`src/rtl/lsu_pkg.sv`:
```
// Shared encodings and lane helpers for the load/store unit.
package lsu_pkg;

    localparam logic [1:0] SZ_BYTE = 2'b00;
    localparam logic [1:0] SZ_HALF = 2'b01;
    localparam logic [1:0] SZ_WORD = 2'b10;
    localparam logic [1:0] SZ_ILL  = 2'b11;

    typedef enum logic [1:0] {
        ST_IDLE = 2'b00,
        ST_REQ  = 2'b01,
        ST_DONE = 2'b10
    } lsu_state_e;

    // Byte enables for an access; halfwords and words are forced to natural alignment.
    function automatic logic [3:0] lane_be(input logic [1:0] size, input logic [1:0] addr_lo);
        logic [3:0] be;
        case (size)
            SZ_BYTE: be = 4'b0001 << addr_lo;
            SZ_HALF: be = addr_lo[1] ? 4'b1100 : 4'b0011;
            default: be = 4'b1111;
        endcase
        return be;
    endfunction

    function automatic logic [31:0] pack_wdata(input logic [1:0] size, input logic [31:0] wd);
        logic [31:0] packed_wd;
        case (size)
            SZ_BYTE: packed_wd = {4{wd[7:0]}};
            SZ_HALF: packed_wd = {2{wd[15:0]}};
            default: packed_wd = wd;
        endcase
        return packed_wd;
    endfunction

endpackage

```
`src/rtl/lsu_extract_module.sv`:
```
// Load-data lane select with sign/zero extension (purely combinational).
module lsu_extract_module
    import lsu_pkg::*;
(
    input  logic [31:0] mem_rdata,
    input  logic [1:0]  addr,
    input  logic [1:0]  size,
    input  logic        sign_en,
    output logic [31:0] data
);

    logic [7:0]  byte_sel;
    logic [15:0] half_sel;

    always_comb begin
        byte_sel = mem_rdata[{addr, 3'b000} +: 8];
        half_sel = addr[1] ? mem_rdata[31:16] : mem_rdata[15:0];
        data     = mem_rdata;
        case (size)
            SZ_BYTE: data = {{24{sign_en & byte_sel[7]}}, byte_sel};
            SZ_HALF: data = {{16{sign_en & half_sel[15]}}, half_sel};
            default: data = mem_rdata;
        endcase
    end

endmodule

```
`src/rtl/lsu_module.sv`:
```
// Single-outstanding load/store unit: IDLE -> REQ -> DONE with a ready-gated memory port.
// Optional macro LSU_MISALIGN_CHECK_EN flags misaligned halfword/word accesses as errors.
module lsu_module
    import lsu_pkg::*;
(
    input  logic        clk,
    input  logic        rst_n,
    input  logic        start,
    input  logic        op_store,
    input  logic [1:0]  size,
    input  logic        sign_en,
    input  logic [31:0] addr,
    input  logic [31:0] wdata,
    output logic        mem_req,
    output logic        mem_we,
    output logic [31:0] mem_addr,
    output logic [3:0]  mem_be,
    output logic [31:0] mem_wdata,
    input  logic [31:0] mem_rdata,
    input  logic        mem_ready,
    output logic        busy,
    output logic        done,
    output logic        err,
    output logic [31:0] rdata,
    output logic [1:0]  dbg_state
);

    // Memory handshake: the request (mem_req plus attributes) is held unchanged from the
    // first REQ cycle until the cycle in which mem_ready is sampled high; that cycle completes it.

    lsu_state_e  state_q, state_d;
    logic        op_store_q;
    logic [1:0]  size_q;
    logic        sign_en_q;
    logic [31:0] addr_q;
    logic [31:0] wdata_q;
    logic [31:0] rdata_q;
    logic        err_q;
    logic        misaligned;
    logic        legal;
    logic        accept;
    logic [31:0] ext_data;

`ifdef LSU_MISALIGN_CHECK_EN
    assign misaligned = ((size == SZ_HALF) && addr[0]) ||
                        ((size == SZ_WORD) && (addr[1:0] != 2'b00));
`else
    assign misaligned = 1'b0;
`endif

    assign legal  = (size != SZ_ILL) && !misaligned;
    assign accept = start && (state_q == ST_IDLE);

    always_comb begin
        state_d = state_q;
        case (state_q)
            ST_IDLE: if (start) state_d = legal ? ST_REQ : ST_DONE;
            ST_REQ:  if (mem_ready) state_d = ST_DONE;
            ST_DONE: state_d = ST_IDLE;
            default: state_d = ST_IDLE;
        endcase
    end

    always_ff @(posedge clk) begin
        if (!rst_n) begin
            state_q    <= ST_IDLE;
            op_store_q <= 1'b0;
            size_q     <= SZ_BYTE;
            sign_en_q  <= 1'b0;
            addr_q     <= 32'd0;
            wdata_q    <= 32'd0;
            rdata_q    <= 32'd0;
            err_q      <= 1'b0;
        end else begin
            state_q <= state_d;
            if (accept) begin
                op_store_q <= op_store;
                size_q     <= size;
                sign_en_q  <= sign_en;
                addr_q     <= addr;
                wdata_q    <= wdata;
                err_q      <= !legal;
            end
            if ((state_q == ST_REQ) && mem_ready && !op_store_q) begin
                rdata_q <= ext_data;
            end
        end
    end

    lsu_extract_module u_extract (
        .mem_rdata (mem_rdata),
        .addr      (addr_q[1:0]),
        .size      (size_q),
        .sign_en   (sign_en_q),
        .data      (ext_data)
    );

    // Attributes come straight from the latched request, so they cannot move while waiting.
    assign mem_req   = (state_q == ST_REQ);
    assign mem_we    = mem_req && op_store_q;
    assign mem_addr  = {addr_q[31:2], 2'b00};
    assign mem_be    = mem_req ? lane_be(size_q, addr_q[1:0]) : 4'b0000;
    assign mem_wdata = pack_wdata(size_q, wdata_q);

    assign busy      = (state_q != ST_IDLE);
    assign done      = (state_q == ST_DONE);
    assign err       = err_q;
    assign rdata     = rdata_q;
    assign dbg_state = state_q;

endmodule

```
`config.mk`:
```
export PLATFORM = ihp-sg13g2
export DESIGN_NAME = lsu_module
export DESIGN_NICKNAME = d
export VERILOG_FILES = /design/src/rtl/lsu_pkg.sv /design/src/rtl/lsu_extract_module.sv /design/src/rtl/lsu_module.sv
export SDC_FILE = /design/constraint.sdc
export NUM_CORES = 1
export LEC_CHECK = 0
export ABC_AREA = 1
export BUFFER_PORTS_ARGS = -buffer_cell sg13g2_buf_2
export CAP_MARGIN = 20
export CORE_MARGIN = 24
export CORE_UTILIZATION = 47
export CTS_CLUSTER_SIZE = 8
export DETAILED_ROUTE_END_ITERATION = 10
export PLACE_DENSITY = 0.84
export SLEW_MARGIN = 0
export SYNTH_ARGS = -nofsm -noshare
export SYNTH_HDL_FRONTEND = slang
export SYNTH_SLANG_ARGS = --single-unit
```
`constraint.sdc`:
```
create_clock -name clk -period 0.95 [get_ports clk]
set_input_delay 0.095 -clock clk [delete_from_list [all_inputs] [get_ports clk]]
set_output_delay 0.095 -clock clk [all_outputs]
set_load 0.02 [all_outputs]
```
# After elaboration in Yosys (flattened, before gate mapping)
# Cells that the tools add are included.
# Widths: inputs -> output; s select.
# totals
latchBits	0
rom_bits	0
reg_bits	103
memories	0
mem_bits_rw	0
wordCells	38
in_bits	104
output_inout_bits	107
# classes
shifts	2
mux	10
n_mul	0
n_div	0
n_lt_le_gt_ge	0
n_eq_ne	6
add_sub_neg	0
n_bitwise	2
reduce_logical	10
# ops
cell	n
$pmux 32 s2	2
$shiftx 32x6->8	1
$mux 16	1
$mux 4	2
$pmux 4 s2	1
$mux 2	3
$eq 2x1->1 const B	2
$logic_and 1x1->1	4
$logic_not 2->1	2
$ne 2x2->1 const B	2
$pmux 2 s2	1
$shl 1x2->4 const A	1
$and 1x1->1	2
$eq 2x2->1 const B	1
$logic_not 1->1	2
$ne 2x1->1 const B	1
$reduce_and 2->1	1
$reduce_bool 2->1	1

# Depth between registers and ports, before layout
# Gate-level depths: netlist of the first run.
# logic_depth
word_depth	4
ltp_mapped	10
mapped_depth_nobuf	8

# Cells and area by module
# From an unflattened synthesis of the first run, not the netlist that was laid out.
# hier_totals
hier_cells	785
area_unflattened_um2	11123.8
# by_module_without_submodules
mod	cells_per_inst	n_inst	seq_area_each_um2	area_per_inst_um2
lsu_module	647	1	5045.8	9844.9
lsu_extract_module	138	1	0.0	1278.9

# Least setup slack after synthesis of the first run
# Ideal clock, no wire load.
# synth_path
path_type	register -> register
start	reg state_q[0], in the netlist dbg_state[0]
end	reg rdata_q[26], in the netlist rdata[26]
slack_ps	-149
stages_incl_launch_ff	9
arrival_time_ps	981
required_ps	832
setup_ps	118
cell_sequence	dfrbpq_1 -> nand2_2 -> nor3_1 -> buf_4 -> inv_4 -> buf_4 -> buf_2 -> a21oi_1 -> nor2b_2
# synth_via
elab_chain_cells	3
# synth_rtl
element	line	rtl
start: declaration	lsu_module.sv:31	lsu_state_e state_q, state_d;
start signal: assignment	lsu_module.sv:75	state_q <= state_d;
$eq 2x1->1	lsu_module.sv:84	if ((state_q == ST_REQ) && mem_ready && !op_store_q) begin
$logic_and 1x1->1 (2 in a row)	lsu_module.sv:84	
end signal: assignment	lsu_module.sv:85	rdata_q <= ext_data;
end: declaration	lsu_module.sv:37	logic [31:0] rdata_q;
# No other way between the ends.
# A chain may end at the register's enable or synchronous reset.

# Final worst setup path of the first run
# layout_path
start	reg size_q[1]
end	out mem_wdata[29]
# layout_via
elab_chain_cells	2
elab_cells_between_ends	3
cone_classes	1 x eq/ne; 1 x mux; 1 x reduce/logical
# layout_rtl
element	line	rtl
start: declaration	lsu_module.sv:33	logic [1:0] size_q;
start signal: assignment	lsu_module.sv:78	size_q <= size;
$eq 2x1->1 or $logic_not 2->1 (tied branches)	lsu_pkg.sv:28	case (size)
$pmux 32 s2 *	lsu_pkg.sv:28	
end: declaration	lsu_module.sv:18	output logic [31:0] mem_wdata,
# Mark *: on every way between the ends. The rest lies on a longest branch, timed or not.

==> metrics.cfg, run 1 <==
[outcome]
status=finished with violations
violations=fanout limit, setup timing

[sta]
finClkSkew_ns=0.0171
finalWorstSetupSlack_ns=-0.304
finalSetupViolCount=127
fmax_mhz=797
fin_setup_tns_ns=-18.88
maxSlewHeadroom=0.916
period_needed_ns=1.25
final_max_slew_viol_count=0
final-hold-violation-count=0
finalCritPeriodShare=1.32
hold_ws_ns=0.0153
worst_pin_slew_ns=0.211
drv_fanout=1
rsz0062_at_grt=true

[pwr]
switching_share=0.229
power_frac_clock=0.308
power_leakage_nw=448
comb_power_share=0.201
internal_power_mw=10.1
switchingPower_mw=3.02
ir_drop_mv=20.6
seqPwrFrac=0.490
power.density_nw_per_um2=818

[floorplanning]
die-area_um2=37700
core_area_um2=20400
taps=0
initial_utilization=0.491
io_pins=211
rows=37
die_w_um=194
die_h_um=194

[synthesis]
syn_inst=708
ys_seq_elements=103
synth_area_um2=10000
avgSynthCellArea_um2=14.2
yosys_warnings=1
ys_seq_area_frac=0.503
ys_types=26

[worst_setup_path]
critical_path_class=flip-flop to output port
startpoint_type=flip-flop
slowest_delay_ns=0.22
cp.required_ns=0.85
cp_slowest_cell=dfrbpq_2
cp_max_fo=8
arrival_ns=1.16
path_delay_family=buffers and inverters
worstPathCellList=buf_2 -> buf_8 -> buf_8 -> nand2_1 -> nand3_1 -> buf_2
end_kind=output port
critPathBufInv=4

[finish]
layout_commonest_cell=buf_2
fin_nets=1221
syn_to_final_growth_pct=60.5
final_cell_mix=229 x buf_2, 125 x o21ai_1, 118 x inv_1, 103 x tiehi, 98 x dfrbpq_1
diodes=0
drive_above_1_share=0.373
final_area_um2=16100

[clock_network]
cts_tree=built
cts_max_path_buffers=2
insertion_delay_ns=0.30
cts_htree_levels=4
cts_buffers=17
cts-root-buf=buf_8
clk_pin_slew_ns=0.03
cts_sinks=103

[placed_design]
port_buffers=208
place_congestion=0.568
dp_hpwl_mm=22.2
placed_area_um2=13200

[drt]
dr.pass1.iters=5
wl_metal4_mm=4.33
wl_metal2_mm=18.2
drc=0
ant_nets=0
drt-total-wl_mm=37.4
avgRoutedWirePerCell_um=33.1
num_vias=6833
viasPerCell=6.05
dr_wl_metal3_mm=14.8
first_iter_violations=824

[global_route]
antenna_found_initial=0
grt_use_total=0.112
grt_max_degree=17
grt_pass1_vias=6190
grt.overflow.total=0
grt_pass1_wl_mm=46.3

[job]
maxCapViolCount=0

[worst_hold_path]
holdCritPathClass=input pin to flip-flop

worst paths after layout:
check                               start                      end  slack, ns  cells past startpoint
hold reg to reg   addr_q[21]$_SDFFE_PN0P_  addr_q[21]$_SDFFE_PN0P_       0.29                      2
setup reg to reg   addr_q[1]$_SDFFE_PN0P_   rdata[13]$_SDFFE_PN0P_      -0.29                     10
hold / removal                   addr[29]  addr_q[29]$_SDFFE_PN0P_       0.02                      3
setup / recovery   size_q[1]$_SDFFE_PN0P_            mem_wdata[29]      -0.30                      6
stage by stage:
step / setup slack (ns) / instances / utilization / power, mW
after detailed placement: -0.0623 / 1038 / 0.646 / 8.28
after global placement: -0.0224 / 1038 / 0.646 / 8.24
after global routing: -0.329 / 1129 / 0.789 / 13.5
after floorplan: -0.0394 / 811 / - / 7.50
final: -0.304 / 1129 / 0.789 / 13.2
after CTS: -0.215 / 1113 / 0.748 / 12.6
registers in the layout, indices dropped and copies added, names as in the netlist:
signal      count
sign_en_q       1
size_q          2
wdata_q        32
op_store_q      1
dbg_state       2
addr_q         32
rdata          32
err             1
cell families (layout without fill, tap and decap cells):
logic type / count (synthesis) / count (layout) / synth area share
flip-flops: 103 / 103 / 0.503
buffers and inverters: 206 / 524 / 0.145
other: 2 / 105 / 0.00145
AND/OR/NAND/NOR: 156 / 156 / 0.132
AO/OA/AOI/OAI: 241 / 241 / 0.219
final cells by class:
cell class	instances	area [um2]
sequential	103	5050
timing repair buffer	374	4800
fill	716	4310
multi-input combinational	397	3930
clock buffer	22	786
tie	105	762
inverter	119	726
clock inverter	9	49.0
power groups by stage:
stage                     clock network (mW)  registers [mW]  logic, mW
final                                   4.06            6.45       2.65
after global routing                    4.22            6.48       2.81
after CTS                               4.01            6.43       2.18
after detailed placement                   0            6.48       1.80
after global placement                     0            6.47       1.77
after floorplan                            0            6.48       1.03
routing by layer:
layer,track usage,share of wire,vias up
Metal4,0.00706,0.12,16
Metal1,-,-,3072
Metal5,0,0.0018,-
Metal2,0.294,0.49,3209
Metal3,0.162,0.40,536
cell usage after synthesis:
library cell,number,area share
nor3_2,1,0.0016
nand3_1,20,0.018
buf_1,71,0.051
dfrbpq_1,103,0.50
a21oi_1,114,0.10
inv_8,1,0.0018
inv_2,3,0.0022
tiehi,1,0.00072
nor2b_1,25,0.023
buf_16,1,0.0045
buf_8,4,0.0094
nor4_1,1,0.0011
nand2_2,3,0.0033
nor2_1,27,0.020
a21oi_2,1,0.0014
buf_2,6,0.0054
tielo,1,0.00072
inv_1,114,0.062
nor2_2,3,0.0033
nand2_1,47,0.034
inv_4,1,0.0011
nor2b_2,5,0.0063
nor3_1,24,0.022
a221oi_1,1,0.0014
buf_4,5,0.0072
o21ai_1,125,0.11
worst reg2reg max path, stage delays in order, from the launching register on:
cell and delay [ns]:
dfrbpq_2 0.20, buf_1 0.11, nor2_2 0.09, nand2_1 0.13, nand2_1 0.08, nor2_2 0.06, nor3_2 0.10, buf_8 0.13
buf_16 0.09, nor3_2 0.04, nor2b_1 0.09
what timing repair did:
action                                  CTS  global route
endpoints found under the setup margin   66           116
gates resized for setup                 108            85
hold buffers                             25             9
pin swaps                                22            46
hold endpoints to repair                 25             9
setup buffers                            22            13
Note: power is estimated with default switching activity, not from simulation.
==> inputs of run 2 (changes only) <==
Settings changed: SKIP_CTS_REPAIR_TIMING from default to 1.
==> run 2 against run 1 <==
Net effect:
- routed wire length fell by 18%
- first-iteration DRC count shrank 39%
- cell area is 7.5% lower
- clock skew fell by 0.0079 ns
- register-to-register slack gained 0.05 ns
- the run still ends with fanout limit, setup timing unresolved
- fmax increased by 3.7%
- non-clock buffer count fell by 29
- hold slack worse by 0.010 ns
- via count is 10% lower
==> metrics.cfg, run 2 (same netlist as run 1, synthesis figures left out) <==
[worst_setup_path]
startpoint_type=flip-flop
slowest_delay_ns=0.22  ; about the same
critical_path_class=flip-flop to output port
startpoint=size_q[1]$_SDFFE_PN0P_
path_delay_family=buffers and inverters
critPathBufInv=4  ; unchanged
r2r_slack_ns=-0.24  ; +0.05 ns
arrival_ns=1.12  ; -0.04 ns
cp_slowest_cell=dfrbpq_2
r2r-start=size_q[1]$_SDFFE_PN0P_
cp.required_ns=0.85  ; about the same
worstPathCellList=buf_2 -> buf_8 -> buf_8 -> nand2_1 -> nand3_1 -> buf_2
end_kind=output port
cp_max_fo=8  ; unchanged

[finish]
fillerInstances=878  ; +23%
finalNonFillerCells=1100  ; -2.6%
layout_commonest_cell=buf_2
final_cell_mix=226 x buf_2, 125 x o21ai_1, 119 x inv_1, 107 x a21oi_1, 103 x tiehi
fin_nets=1192  ; -2.4%
syn_to_final_growth_pct=48.6
diodes=0  ; unchanged
drive_above_1_share=0.336  ; -0.0365
post-route-util=0.730  ; -0.0589

[clock_network]
cts-root-buf=buf_8
insertion_delay_ns=0.30  ; about the same
cts_htree_levels=4  ; unchanged
cts_tree=built
clk_pin_slew_ns=0.03  ; about the same
cts_sinks=103  ; unchanged
cts_buffers=17  ; unchanged
cts_max_path_buffers=2  ; unchanged

[sta]
final_max_slew_viol_count=0  ; unchanged
worst_pin_slew_ns=0.193  ; -0.0186 ns
finalSetupViolCount=104  ; -18%
hold_ws_ns=0.00491  ; -0.0104 ns
finalCritPeriodShare=1.27  ; -0.0465
finalWorstSetupSlack_ns=-0.260  ; +0.0442 ns
drv_fanout=1  ; unchanged
final-hold-violation-count=0  ; unchanged
finClkSkew_ns=0.00918  ; -0.00790 ns
rsz0062_at_grt=true
period_needed_ns=1.21  ; -0.0442 ns
fin_setup_tns_ns=-12.99  ; +5.89 ns
maxSlewHeadroom=0.923  ; +0.00741
fmax_mhz=826  ; +3.7%

[floorplanning]
io_pins=211  ; unchanged
die_w_um=194  ; unchanged
initial_utilization=0.491  ; unchanged
rows=37  ; unchanged
taps=0  ; unchanged
core_area_um2=20400  ; unchanged
die-area_um2=37700  ; unchanged
die_h_um=194  ; unchanged

[pwr]
comb_power_share=0.172  ; -0.029
total_power_mw=12.6  ; -4.3%
power.density_nw_per_um2=846  ; +3.4%
switching_share=0.218  ; -0.0108
ir_drop_mv=24.6  ; +20%
power_leakage_nw=476  ; +6.3%
internal_power_mw=9.85  ; -2.9%
power_frac_clock=0.317  ; +0.009
seqPwrFrac=0.511  ; +0.021
switchingPower_mw=2.75  ; -8.8%

[global_route]
grt_max_degree=17  ; unchanged
grt_use_total=0.0938  ; -0.0180
grt_pass1_wl_mm=39.0  ; -16%
grt.overflow.total=0  ; unchanged
grt_pass1_vias=5612  ; -9.3%
antenna_found_initial=0  ; unchanged

[worst_hold_path]
holdCritPathClass=input pin to flip-flop
min_from=wdata[27]

[outcome]
status=finished with violations
violations=fanout limit, setup timing

[drt]
num_vias=6139  ; -10%
first_iter_violations=506  ; -39%
viasPerCell=5.58  ; -7.8%
avgRoutedWirePerCell_um=28.0  ; -15%
ant_nets=0  ; unchanged
drc=0  ; unchanged
drt-total-wl_mm=30.8  ; -18%
dr.pass1.iters=5  ; unchanged

[placed_design]
dp_hpwl_mm=22.2  ; unchanged
place_congestion=0.568  ; unchanged
dp_cells=1038  ; unchanged
port_buffers=208  ; unchanged

[job]
maxCapViolCount=0  ; unchanged

run 2: final cells by class:
| type | count | area, um2 | area share |
|---|---|---|---|
| inverters | 119 | 693 | 0.0465 |
| tie cells | 105 | 762 | 0.0511 |
| clock inverters | 9 | 49.0 | 0.00329 |
| flip-flops and latches | 103 | 5050 | 0.339 |
| multi-input cells | 397 | 3780 | 0.253 |
| repair buffers | 345 | 3780 | 0.254 |
| clock buffers | 22 | 786 | 0.0527 |
run 2: final timing paths:
check,end,cells after the start
min reg2reg,addr_q[13]$_SDFFE_PN0P_,2
max reg2reg,rdata[5]$_SDFFE_PN0P_,11
max,mem_wdata[29],6
min,wdata_q[27]$_SDFFE_PN0P_,3
run 2: worst register-to-register path: cells and delay by family, from the launching register on:
kind                   cells  stage delay [ns]
buffers and inverters      4             0.29
AND/OR/NAND/NOR            6             0.47
flip-flops                 1             0.22
AO/OA/AOI/OAI              1             0.08
run 2: metal layers:
metal / track usage / wire (um) / vias up
Metal3: 0.146 / 12800 / 281
Metal2: 0.239 / 16000 / 2845
Metal4: 0 / 2010 / 2
Metal1: - / - / 3011
Metal5: 0 / 27 / -
run 2: power groups by stage:
| stage | Sequential (mW) | Clock [mW] | Combinational (mW) |
|---|---|---|---|
| global route | 6.47 | 4.18 | 2.33 |
| detailed placement | 6.48 | 0 | 1.80 |
| floorplan | 6.48 | 0 | 1.03 |
| finish | 6.44 | 3.99 | 2.16 |
| CTS | 6.43 | 4.01 | 1.82 |
| global placement | 6.47 | 0 | 1.77 |
run 2: stage by stage:
stage          setup slack (ns)  instance area, um2
3_3_place_gp            -0.0224               13200
5_1_grt                  -0.322               14900
3_5_place_dp            -0.0623               13200
6_report                 -0.260               14900
2_1_floorplan           -0.0394               11000
4_1_cts                  -0.374               14000
==> inputs of run 3 (changes only) <==
Settings changed: ABC_AREA 1 to default.
==> run 3 against run 2 <==
Net effect:
- the flow finishes with violations (hold timing, fanout limit, setup timing)
- sequential power is 1% lower
- synthesized cell count is 12% lower
- total power is 3.4% higher
- cell area is 16% higher
- utilization is 12 points higher
- critical path depth is 1 higher
- sequential share of layout area is 4.7 points lower
- register-to-register slack worse by 0.03 ns
- critical endpoint is now mem_wdata[31]
- largest cell class is now non-clock buffers
==> metrics.cfg, run 3 <==
[drt]
first_iter_violations=702  ; +39%
drt-total-wl_mm=38.7  ; +26%
drc=0  ; unchanged
ant_nets=0  ; unchanged
num_vias=6741  ; +9.8%
dr.pass1.iters=5  ; unchanged
viasPerCell=6.25  ; +12%
avgRoutedWirePerCell_um=35.9  ; +28%

[finish]
drive_above_1_share=0.411  ; +0.0746
layout_commonest_cell=buf_2
final_cell_mix=212 x buf_2, 103 x tiehi, 98 x dfrbpq_1, 87 x dlygate4sd3_1, 68 x nand2b_1
finalNonFillerCells=1078  ; -2.0%
multi_input_area_um2=4540  ; +20%
syn_to_final_growth_pct=74.3
diodes=0  ; unchanged
fillerInstances=541  ; -38%
fin_nets=1170  ; -1.8%
seq_area_um2=5050  ; unchanged

[clock_network]
insertion_delay_ns=0.30  ; about the same
cts_sinks=103  ; unchanged
cts_tree=built
cts_htree_levels=4  ; unchanged
clk_pin_slew_ns=0.03  ; about the same
cts_max_path_buffers=2  ; unchanged
cts-root-buf=buf_8
cts_buffers=17  ; unchanged

[sta]
maxSlewHeadroom=0.919  ; -0.00443
worst_pin_slew_ns=0.204  ; +0.0111 ns
finalSetupViolCount=126  ; +21%
rsz0062_at_grt=true
finalCritPeriodShare=1.38  ; +0.106
final_max_slew_viol_count=0  ; unchanged
period_needed_ns=1.31  ; +0.101 ns
finalWorstSetupSlack_ns=-0.361  ; -0.101 ns
finClkSkew_ns=0.00499  ; -0.00419 ns
fmax_mhz=763  ; -7.7%
final-hold-violation-count=1  ; +1
hold_ws_ns=-0.00384  ; -0.00874 ns
drv_fanout=1  ; unchanged

[worst_setup_path]
r2r_slack_ns=-0.27  ; -0.03 ns
worstPathCellList=buf_2 -> buf_8 -> buf_8 -> nor2b_2 -> a21oi_1 -> o21ai_1 -> buf_2
arrival_ns=1.22  ; +0.10 ns
cp_slowest_cell=dfrbpq_2
ff2ff_path_depth=8  ; -3
r2r-start=dbg_state[1]$_SDFFE_PN0P_
startpoint_type=flip-flop
slowest_delay_ns=0.20  ; -0.02 ns
end_kind=output port
cp.required_ns=0.85  ; about the same
r2r-end=rdata[1]$_SDFFE_PN0P_
startpoint=size_q[0]$_SDFFE_PN0P_
cp_max_fo=6  ; -2
critical_path_class=flip-flop to output port

[pwr]
power_leakage_nw=419  ; -12%
ir_drop_mv=20.2  ; -18%
power.density_nw_per_um2=753  ; -11%
total_power_mw=13.0  ; +3.4%

[floorplanning]
initial_utilization=0.490  ; -0.00140
die-area_um2=37400  ; -0.71%
core_area_um2=20300  ; -0.66%
io_pins=211  ; unchanged
rows=37  ; unchanged
die_h_um=193  ; -0.36%
taps=0  ; unchanged
die_w_um=193  ; -0.36%

[synthesis]
synth_top_area_share=0.508  ; +0.00480
yosysTopAreaCell=dfrbpq_1
ys_top_cells_by_count=103 x dfrbpq_1, 94 x nand2_1, 93 x a21oi_1
ys_seq_elements=103  ; unchanged
avgSynthCellArea_um2=16.0  ; +13%
yosys-top-cells-area=dfrbpq_1 51%, a21oi_1 8.5%, nand2_1 6.9%
ys_types=30  ; +15%
synthFlopType=dfrbpq_1
synth_most_common_cell=dfrbpq_1
synth_area_um2=9940  ; -0.94%
yosys_warnings=1  ; unchanged
ys_seq_area_frac=0.508  ; +0.00480
syn_inst=620  ; -12%

[placed_design]
place_congestion=0.585  ; +3.0%
dp_hpwl_mm=21.8  ; -1.8%
pre_cts_ws_ns=-0.107  ; -0.0449 ns
dp_cells=934  ; -10%
port_buffers=208  ; unchanged

[outcome]
status=finished with violations
violations=hold timing, fanout limit, setup timing

[worst_hold_path]
holdPathStages=3  ; unchanged
hold_end=wdata_q[12]$_SDFFE_PN0P_
min_from=wdata[12]
holdCritPathClass=input pin to flip-flop

[global_route]
grt_use_total=0.0935  ; -0.000289
grt_pass1_wl_mm=38.6  ; -0.96%
grt.overflow.total=0  ; unchanged
grt_pass1_vias=5302  ; -5.5%
antenna_found_initial=0  ; unchanged
grt_max_degree=17  ; unchanged

[job]
maxCapViolCount=0  ; unchanged

==> run 3: cells by family (layout without fill, tap and decap cells) <==
logic type | Yosys count | count (layout) | synth area share
flops | 103 | 103 | 0.508
compound gates | 188 | 188 | 0.190
other cells | 2 | 105 | 0.00146
mux | 19 | 19 | 0.0387
simple gates | 211 | 211 | 0.178
buf+inv | 97 | 452 | 0.0840
==> run 3: cell type report <==
| class | count | share of cell area |
|---|---|---|
| Inverter | 4 | 0.00157 |
| Timing Repair Buffer | 417 | 0.352 |
| Multi-Input combinational cell | 418 | 0.262 |
| Clock buffer | 22 | 0.0454 |
| Clock inverter | 9 | 0.00283 |
| Tie cell | 105 | 0.0440 |
| Sequential cell | 103 | 0.292 |
==> run 3: worst max-delay path by stage <==
| stage | to | slack [ns] | cells past startpoint |
|---|---|---|---|
| 3_3_place_gp | rdata[4]$_SDFFE_PN0P_ | -0.07 | 6 |
| 6_report | mem_wdata[31] | -0.36 | 7 |
| 2_1_floorplan | rdata[20]$_SDFFE_PN0P_ | -0.07 | 7 |
| 5_1_grt | mem_wdata[24] | -0.41 | 7 |
| 4_1_cts | mem_be[0] | -0.40 | 7 |
| 3_5_place_dp | wdata_q[30]$_SDFFE_PN0P_ | -0.11 | 8 |
==> run 3: stage by stage <==
stage	TNS [ns]	area [um2]	util
after floorplan	-0.747	10700	-
after CTS	-15.18	13700	0.676
after detailed placement	-5.15	12900	0.635
after global placement	-2.15	12900	0.635
final	-17.36	17300	0.854
after global routing	-23.70	17300	0.854
==> run 3: routing by layer <==
layer | routed length [um] | vias to the layer above | global-route usage
Metal3 | 14000 | 470 | 0.140
Metal4 | 4050 | 4 | 0.000722
Metal5 | 45 | - | 0
Metal2 | 20600 | 3321 | 0.245
Metal1 | - | 2946 | -
==> run 3: worst max-delay path: cells and delay by family (launching register included) <==
family                 cells  cell delay (ns)
AO/OA/AOI/OAI              2             0.23
flip-flops                 1             0.20
buffers and inverters      4             0.43
AND/OR/NAND/NOR            1             0.07
==> run 3: report_power, final <==
group          internal, mW  switching (mW)
registers              6.21           0.142
logic                  1.47            1.19
clock network          2.61            1.41
